$ cat src/rtl/float_pkg.sv
// rtl/float_pkg.sv - shared binary32 field widths, constants and operand classes
package float_pkg;

  localparam int EXP_W    = 8;
  localparam int FRAC_W   = 23;
  localparam int MANT_W   = FRAC_W + 1;
  localparam int PROD_W   = 2 * MANT_W;
  localparam int EXP_BIAS = 127;

  localparam logic [31:0]      QNAN    = 32'h7FC00000;
  localparam logic [EXP_W-1:0] EXP_MAX = '1;

  // Operand classes; denormals are folded into ZERO by the unpacker
  typedef enum logic [1:0] {
    ZERO   = 2'd0,
    NORMAL = 2'd1,
    INF    = 2'd2,
    NAN    = 2'd3
  } fclass_t;

  // Signed zero / signed infinity encodings
  function automatic logic [31:0] signed_zero(input logic sign);
    return {sign, 31'h0};
  endfunction

  function automatic logic [31:0] signed_inf(input logic sign);
    return {sign, EXP_MAX, {FRAC_W{1'b0}}};
  endfunction

endpackage

$ cat src/rtl/float_unpack.sv
// rtl/float_unpack.sv - split a binary32 word into sign, exponent, mantissa and class
module float_unpack
  import float_pkg::*;
(
  input  logic [31:0]       word,
  output logic              sign,
  output logic [EXP_W-1:0]  exp,
  output logic [MANT_W-1:0] mant,
  output fclass_t           cls
);

  logic [FRAC_W-1:0] frac;

  assign frac = word[FRAC_W-1:0];

  // Classify; denormals flush to zero so their mantissa is forced to 0
  always_comb begin
    sign = word[31];
    exp  = word[30:FRAC_W];
    mant = {1'b1, frac};
    cls  = NORMAL;
    if (exp == '0) begin
      cls  = ZERO;
      mant = '0;
    end else if (exp == EXP_MAX) begin
      cls = (frac == '0) ? INF : NAN;
    end
  end

endmodule

$ cat src/rtl/float_multiplier.sv
// rtl/float_multiplier.sv - 3-stage pipelined binary32 multiplier, RNE, flush-to-zero
module float_multiplier
  import float_pkg::*;
(
  input  logic        clk,
  input  logic        rst_n,
  input  logic        start,
  input  logic [31:0] a,
  input  logic [31:0] b,
  output logic [31:0] result,
  output logic        done
);

  // Operand capture register
  logic        in_v;
  logic [31:0] in_a;
  logic [31:0] in_b;

  // Unpacked operands
  logic              sa, sb;
  logic [EXP_W-1:0]  ea, eb;
  logic [MANT_W-1:0] ma, mb;
  fclass_t           ca, cb;

  // S1 results
  logic              s1_v;
  logic              s1_special;
  logic [31:0]       s1_spec_res;
  logic              s1_sign;
  logic signed [9:0] s1_exp;
  logic [MANT_W-1:0] s1_ma, s1_mb;

  // S2 results
  logic              s2_v;
  logic              s2_special;
  logic [31:0]       s2_spec_res;
  logic              s2_sign;
  logic signed [9:0] s2_exp;
  logic [PROD_W-1:0] s2_prod;

  // Capture operands on every start; the valid bit follows start
  always_ff @(posedge clk or negedge rst_n) begin
    if (!rst_n) begin
      in_v <= 1'b0;
      in_a <= '0;
      in_b <= '0;
    end else begin
      in_v <= start;
      if (start) begin
        in_a <= a;
        in_b <= b;
      end
    end
  end

  float_unpack u_unpack_a (
    .word (in_a),
    .sign (sa),
    .exp  (ea),
    .mant (ma),
    .cls  (ca)
  );

  float_unpack u_unpack_b (
    .word (in_b),
    .sign (sb),
    .exp  (eb),
    .mant (mb),
    .cls  (cb)
  );

  // ---------------- S1: classify, sign, exponent add ----------------
  logic              sign_c;
  logic signed [9:0] exp_sum_c;
  logic              special_c;
  logic [31:0]       spec_res_c;

  assign sign_c    = sa ^ sb;
  assign exp_sum_c = signed'({2'b00, ea}) + signed'({2'b00, eb}) - 10'sd127;

  // Decide every non-normal outcome up front so S3 only has to select it
  always_comb begin
    special_c  = 1'b1;
    spec_res_c = QNAN;
    if (ca == NAN || cb == NAN ||
        (ca == ZERO && cb == INF) || (ca == INF && cb == ZERO)) begin
      spec_res_c = QNAN;
    end else if (ca == INF || cb == INF) begin
      spec_res_c = signed_inf(sign_c);
    end else if (ca == ZERO || cb == ZERO) begin
      spec_res_c = signed_zero(sign_c);
    end else begin
      special_c  = 1'b0;
    end
  end

  // S1 pipeline register
  always_ff @(posedge clk or negedge rst_n) begin
    if (!rst_n) begin
      s1_v        <= 1'b0;
      s1_special  <= 1'b0;
      s1_spec_res <= '0;
      s1_sign     <= 1'b0;
      s1_exp      <= '0;
      s1_ma       <= '0;
      s1_mb       <= '0;
    end else begin
      s1_v        <= in_v;
      s1_special  <= special_c;
      s1_spec_res <= spec_res_c;
      s1_sign     <= sign_c;
      s1_exp      <= exp_sum_c;
      s1_ma       <= ma;
      s1_mb       <= mb;
    end
  end

  // ---------------- S2: mantissa multiply ----------------
  logic [PROD_W-1:0] prod_c;

  assign prod_c = PROD_W'(s1_ma) * PROD_W'(s1_mb);

  // S2 pipeline register
  always_ff @(posedge clk or negedge rst_n) begin
    if (!rst_n) begin
      s2_v        <= 1'b0;
      s2_special  <= 1'b0;
      s2_spec_res <= '0;
      s2_sign     <= 1'b0;
      s2_exp      <= '0;
      s2_prod     <= '0;
    end else begin
      s2_v        <= s1_v;
      s2_special  <= s1_special;
      s2_spec_res <= s1_spec_res;
      s2_sign     <= s1_sign;
      s2_exp      <= s1_exp;
      s2_prod     <= prod_c;
    end
  end

  // ---------------- S3: normalize, round, pack ----------------
  logic              norm;
  logic [MANT_W-1:0] mant_pre;
  logic              guard_bit, round_bit, sticky_bit, round_up;
  logic [MANT_W:0]   mant_rnd;
  logic signed [9:0] exp_fin;
  logic [FRAC_W-1:0] frac_fin;
  logic [31:0]       packed_c;

  // Product of two [1,2) mantissas lies in [1,4); bit 47 set means >= 2.0
  always_comb begin
    norm = s2_prod[PROD_W-1];
    if (norm) begin
      mant_pre   = s2_prod[47:24];
      guard_bit  = s2_prod[23];
      round_bit  = s2_prod[22];
      sticky_bit = |s2_prod[21:0];
    end else begin
      mant_pre   = s2_prod[46:23];
      guard_bit  = s2_prod[22];
      round_bit  = s2_prod[21];
      sticky_bit = |s2_prod[20:0];
    end
  end

  // Round-to-nearest-even; a carry out of the mantissa bumps the exponent
  always_comb begin
    round_up = guard_bit & (round_bit | sticky_bit | mant_pre[0]);
    mant_rnd = {1'b0, mant_pre} + (MANT_W + 1)'(round_up);
    exp_fin  = s2_exp + signed'(10'(norm)) + signed'(10'(mant_rnd[MANT_W]));
    frac_fin = mant_rnd[MANT_W] ? mant_rnd[MANT_W-1:1] : mant_rnd[FRAC_W-1:0];
  end

  // Select special, overflow, underflow or normal packing
  always_comb begin
    packed_c = {s2_sign, exp_fin[EXP_W-1:0], frac_fin};
    if (s2_special) begin
      packed_c = s2_spec_res;
    end else if (exp_fin >= 10'sd255) begin
      packed_c = signed_inf(s2_sign);
    end else if (exp_fin <= 10'sd0) begin
      packed_c = signed_zero(s2_sign);
    end
  end

  // Output register; result only moves on the edge that raises done
  always_ff @(posedge clk or negedge rst_n) begin
    if (!rst_n) begin
      done   <= 1'b0;
      result <= '0;
    end else begin
      done <= s2_v;
      if (s2_v) begin
        result <= packed_c;
      end
    end
  end

endmodule

$ cat config.mk
export PLATFORM = asap7
export DESIGN_NAME = float_multiplier
export DESIGN_NICKNAME = d
export VERILOG_FILES = /design/src/rtl/float_pkg.sv /design/src/rtl/float_unpack.sv /design/src/rtl/float_multiplier.sv
export SDC_FILE = /design/constraint.sdc
export NUM_CORES = 2
export LEC_CHECK = 0
export ABC_CLOCK_PERIOD_IN_PS = 1370
export CAP_MARGIN = 20
export CORE_MARGIN = 2
export CORE_UTILIZATION = 50
export CORNER = WC
export DETAILED_ROUTE_END_ITERATION = 7
export DONT_BUFFER_PORTS = 1
export GPL_TIMING_DRIVEN = 0
export PLACE_DENSITY_LB_ADDON = 0.1
export SYNTH_ARGS = -nofsm -noshare
export SYNTH_HDL_FRONTEND = slang
export SYNTH_SLANG_ARGS = --single-unit
export TNS_END_PERCENT = 20
$ cat constraint.sdc
# times in ps, capacitances in fF
create_clock -name clk -period 1370 [get_ports clk]
set_input_delay 0 -clock clk [delete_from_list [all_inputs] [get_ports clk]]
set_output_delay 0 -clock clk [all_outputs]
set_load 10 [all_outputs]
# Word level (Yosys, flattened, before mapping)

Index checks and enable logic that the tools add are counted.
W data, S select, Z words.

Register bits: 284
Input bits: 67

Reductions and logical operators: 15
Muxes and demuxes: 22
Magnitude comparators: 2
Add/sub/neg operators: 5
Equal/unequal tests: 6
Bitwise gates (word level): 4
$mul: 1

Operators by type and width:

| cell                   | count |
|---|---|
| $mux W32               | 4 |
| $mux W24               | 3 |
| $mux W31               | 2 |
| $mul A24 B24 Y48       | 1 |
| $logic_not A23 Y1      | 2 |
| $add A24 B1 Y25        | 1 |
| $mux W23               | 1 |
| $reduce_or A22 Y1      | 1 |
| $reduce_or A21 Y1      | 1 |
| $add A10 B2 Y10        | 2 |
| $eq A8 B8 Y1 const B   | 2 |
| $logic_not A8 Y1       | 2 |
| $ge A10 B9 Y1 const B  | 1 |
| $le A10 B1 Y1 const B  | 1 |
| $sub A9 B7 Y10 const B | 1 |
| $add A8 B8 Y9          | 1 |
| $eq A2 B2 Y1 const B   | 4 |
| $mux W1                | 8 |
| $mux W2                | 4 |
| $logic_or A1 B1 Y1     | 5 |
| $logic_not A2 Y1       | 2 |
| $logic_and A1 B1 Y1    | 2 |
| $or A1 B1 Y1           | 2 |
| $and A1 B1 Y1          | 1 |
| $xor A1 B1 Y1          | 1 |

# Depth between registers and ports, before layout

Word-level depth: 11
Gate-level depth with buffers: 29
Gate-level depth less buffers: 25

# By module

Synthesis repeated with hierarchy kept, for this count alone.

Cells, all modules: 3573
Area, all modules: 416.055 um^2

By module, submodules not included:

| module           | area each (um^2) | seq. area each (um^2) | times used | cells an instance |
|---|---|---|---|---|
| float_multiplier | 407.365          | 85.672                | 1          | 3477 |
| float_unpack     | 4.345            | 0.000                 | 2          | 48 |

# Worst setup path after synthesis

OpenSTA, ideal clock, no wires.

Path kind: register -> register
From: register s1_ma[2]
To: register s2_prod[38]
Slack: -107.7 ps
Cell stages (with the launch flop): 26
Path buffers: 3
Data arrival time: 1443.5 ps
Period minus slack after synthesis: 1477.7 ps
Path through: DFFASRHQNx1 > BUFx2 > BUFx2 > BUFx2 > NOR2x1 > FAx1 > INVx1 > FAx1 > INVx1 > FAx1 > INVx1 > FAx1 > XOR2x2 > FAx1 > INVx1 > FAx1 > XNOR2x2 > OR2x2 > OR4x1 > AO21x1 > OA211x2 > OA21x2 > OA22x2 > OR3x1 > OA211x2 > XNOR2x2

Word-level cells in the longest chain between the ends: 1

Ends and longest elaborated chain:

| item                   | line                    | source |
|---|---|---|
| from (decl)            | float_multiplier.sv:31  | `logic [MANT_W-1:0] s1_ma, s1_mb;` |
| from (signal assigned) | float_multiplier.sv:113 | `s1_ma <= ma;` |
| $mul A24 B24 Y48       | float_multiplier.sv:121 | `assign prod_c = PROD_W'(s1_ma) * PROD_W'(s1_mb);` |
| named net prod_c[38]   | float_multiplier.sv:119 | `logic [PROD_W-1:0] prod_c;` |
| to (signal assigned)   | float_multiplier.sv:138 | `s2_prod <= prod_c;` |
| to (decl)              | float_multiplier.sv:39  | `logic [PROD_W-1:0] s2_prod;` |

The timed path passes the listed nets, and every way through them passes these cells.
A chain may end at the register's enable or synchronous reset.

# Worst setup path after layout

From: register s1_mb[6]
To: register s2_prod[38]

Word-level cells in the longest chain between the ends: 1

Ends and longest elaborated chain:

| item                   | line                    | source |
|---|---|---|
| from (decl)            | float_multiplier.sv:31  |  |
| from (signal assigned) | float_multiplier.sv:114 | `s1_mb <= mb;` |
| $mul A24 B24 Y48       | float_multiplier.sv:121 |  |
| named net prod_c[38]   | float_multiplier.sv:119 |  |

The timed path passes the listed nets, and every way through them passes these cells.

==> metrics.md <==
| Metric | Value |
|---|---|
| Clock Tree Root | BUFx8 |
| DR vias | 29,047 |
| All-Layer GR Usage | 0.114 |
| Startpoint Class | register |
| WP data required | 1451 ps |
| Ranking of synthesized cells by area | FAx1 24%, DFFASRHQNx1 21%, NOR2x1 16% |
| Tightest Pin Transition | 221 ps |
| Fmax | just under 0.7 GHz |
| FP Rows | 104 |
| Worst slew margin | 0.309 |
| Post-Synthesis Cells | 3,429 |
| CP arrival | ~1500 ps |
| DPL Wire Length | 7890 µm |
| RSZ-0062 raised after global routing | true |
| Kind of critical path | register to register |
| Total CTS buffers | 14 |
| Detailed Route WL | about 9800 µm |
| Crit end category | register |
| Period utilisation layout | 1.06 |
| Dominant cell type by area after synthesis | FAx1 |
| Synth Cell Area | 405 µm² |
| Fraction of registers with async set/reset | 1.00 |
| Initial cell density of the core | 0.508 |
| Post-DRT Antenna Nets | 0 |
| # Max-Cap Violations | 0 |
| Max-slew violation count | 0 |
| Sequential area share after synthesis | 0.212 |
| Largest net degree at the start of global routing | 147 |
| Clock Skew | 13.9 ps |
| Vias per cell | 6.60 |
| Yosys warns | 1 |
| Yosys cell types | 43 |
| Final instance area | between 400 and 500 µm² |
| First-pass GRT wire length | 15,200 µm |
| Fraction of layout cells with a size suffix above 1 | 0.291 |
| Fin. Hold Viols | 0 |
| Pre-CTS setup slack | -236 ps |
| CTS clk-pin slew, worst paths | about 24 ps |
| Die area | 1050 µm² |
| Top-count cell post-synth | INVx1 |
| CTS tree | done |
| Syn avg cell area | 0.118 µm² |
| Clock Tree Buf Depth | 3 |
| WL/cell | 2.22 µm |
| Initial DRC Count | 728 |
| Antenna cells | 0 |
| DRC Markers | 0 |
| Worst skew pair latency | approximately 120 ps |
| Failing checks | setup timing |
| H-tree level count | 1 |
| Final setup viols | 17 |
| Synth top area share | 0.243 |
| Min Tclk post-route | 1458 ps |
| Status | complete, but fails checks |
| Area growth, synth to finish | 17.3% |
| Worst Setup Slack, final | -88.2 ps |
| Commonest cells post-synth | 931 x INVx1, 725 x NOR2x1, 481 x FAx1 |
| CTS sink cnt | 226 |
| Register bit total from synthesis | 226 |
| I/O pin count | 100 |
| Worst hold path class | input port to asynchronous set/reset pin |
| Total core area | 796 µm² |
| Vias in the first global route | 27,371 |
| Fill count | 4,303 |
| Post-place instance area | 424 µm² |
| Gr ovfl total | 0 |
| GP Congestion | 0.632 |
| Most used DFF post-synth | DFFASRHQNx1 |
| PortBufs | 0 |
| Die height | ~32 µm |
| Pre-Repair DR Iteration Count | 4 |
| Largest fanout on the critical path | 10 |
| R2R cell count | 26 |
| DIE WIDTH | 32.4 µm |
| Layout Nets | 4,678 |
[kinds of logic (layout without fill, tap and decap cells)]
logic type | count (synthesis) | after routing | synth area share
buffers and inverters | 1140 | 1624 | 0.139
adders and majority gates | 524 | 524 | 0.257
other | 1 | 226 | 0.000108
DFF | 226 | 226 | 0.212
xor gates and xnor gates | 249 | 249 | 0.0988
AOI/OAI and AO/OA | 254 | 254 | 0.0655
and+or+nand+nor | 1035 | 1035 | 0.228
[worst max-delay path: stages, from the launching register on]
cell and delay [ps]:
DFFASRHQNx1 93, BUFx4f 51, BUFx4f 50, NOR2x1 29, FAx1 72, INVx1 38
FAx1 68, INVx1 31, FAx1 75, INVx1 27, FAx1 71, INVx1 31
FAx1 101, INVx1 42, FAx1 60, INVx1 29, FAx1 82, BUFx3 39
XOR2x2 64, NAND2x2 22, OR3x1 46, OA211x2 57, OA21x2 45, OA22x2 44
OR3x1 41, OA211x2 54, XNOR2x2 48
[stage by stage]
step                      cells  hold slack, ps  TNS (ps)   util
final                      4399            3.60      -747  0.596
after global routing       4399          0.0613     -1483  0.596
after CTS                  4379            7.32      -507  0.591
after detailed placement   3915           -18.1     -3457  0.533
after global placement     3915           -19.9     -3203  0.533
after floorplan            3654           -28.2     -23.8      -
[repair_timing]
action | 4_1_cts | 5_1_grt
endpoints found under the setup margin | 28 | 22
hold buffers | 333 | 1
setup buffers | 107 | 17
hold endpoints to repair | 291 | 32
pin swaps | 106 | 90
[worst paths after layout]
check / start / to / slack (ps)
max reg2reg: s1_mb[6]$_DFF_PN0_ / s2_prod[38]$_DFF_PN0_ / -88
max: s1_mb[6]$_DFF_PN0_ / s2_prod[38]$_DFF_PN0_ / -88
min in group clk: b[12] / in_b[12]$_DFFE_PN0P_ / 13
min reg2reg: s1_exp[3]$_DFF_PN0_ / s2_exp[3]$_DFF_PN0_ / 63
min: rst_n / in_b[26]$_DFFE_PN0P_ / 4
max in group asynchronous: rst_n / s2_prod[44]$_DFF_PN0_ / 1212
[metal layers]
metal | share of wire | wire (µm) | global-route usage | up-vias
M3 | 0.50 | 4920 | 0.237 | 2115
M7 | 0.00031 | 3 | 0.000319 | -
M4 | 0.14 | 1390 | 0.0413 | 133
M5 | 0.017 | 165 | 0.0104 | 4
M2 | 0.34 | 3300 | 0.267 | 16834
M6 | 0 | 0 | 0 | 6
M1 | - | - | - | 9955
[cell type report]
type | instances | area [µm²] | area share
tie cells | 226 | 9.89 | 0.0208
clock inverters | 7 | 1.21 | 0.00255
clock buffers | 17 | 4.75 | 0.0100
repair buffers | 460 | 35.2 | 0.0742
flip-flops and latches | 226 | 85.7 | 0.180
multi-input cells | 2062 | 264 | 0.555
inverters | 932 | 40.8 | 0.0859
well taps | 261 | 7.61 | 0.0160
plain buffers | 208 | 26.0 | 0.0547
[flip-flops by register name, indices dropped and copies added, names as in the netlist, 3 cells and up]
signal       cells
s2_prod         48
s2_exp          10
s1_mb           24
in_b            32
result          32
in_a            32
s2_spec_res      3
s1_spec_res      3
s1_ma           24
s1_exp          10
[layout by cell type (no fill, tap or decap), types with 4 or more instances in the layout]
cell,netlist,final
TIEHIx1,1,226
BUFx8,0,6
OAI21x1,21,21
NAND2x2,0,4
AND5x1,11,11
AND4x1,19,19
OA21x2,47,47
BUFx3,11,63
OR2x2,71,71
AOI21x1,16,16
BUFx12f,0,20
AO32x1,20,20
INVx1,931,931
AO22x1,5,5
OR3x1,47,47
NOR2x1,725,712
BUFx16f,0,12
FAx1,481,481
NOR2x2,0,13
NAND2x1,54,50
AND2x2,59,59
AO21x1,111,109
OA211x2,16,16
XOR2x2,97,97
XNOR2x2,149,149
OR5x1,10,10
BUFx6f,1,77
BUFx2,195,476
OA22x2,5,5
OR4x1,14,14
MAJx2,43,43
DFFASRHQNx1,226,226
AND3x1,19,19
BUFx4f,1,27
Power is left out: the tool's default activity adds up to more than one toggle a clock period on the data nets, which glitch-free logic cannot reach.
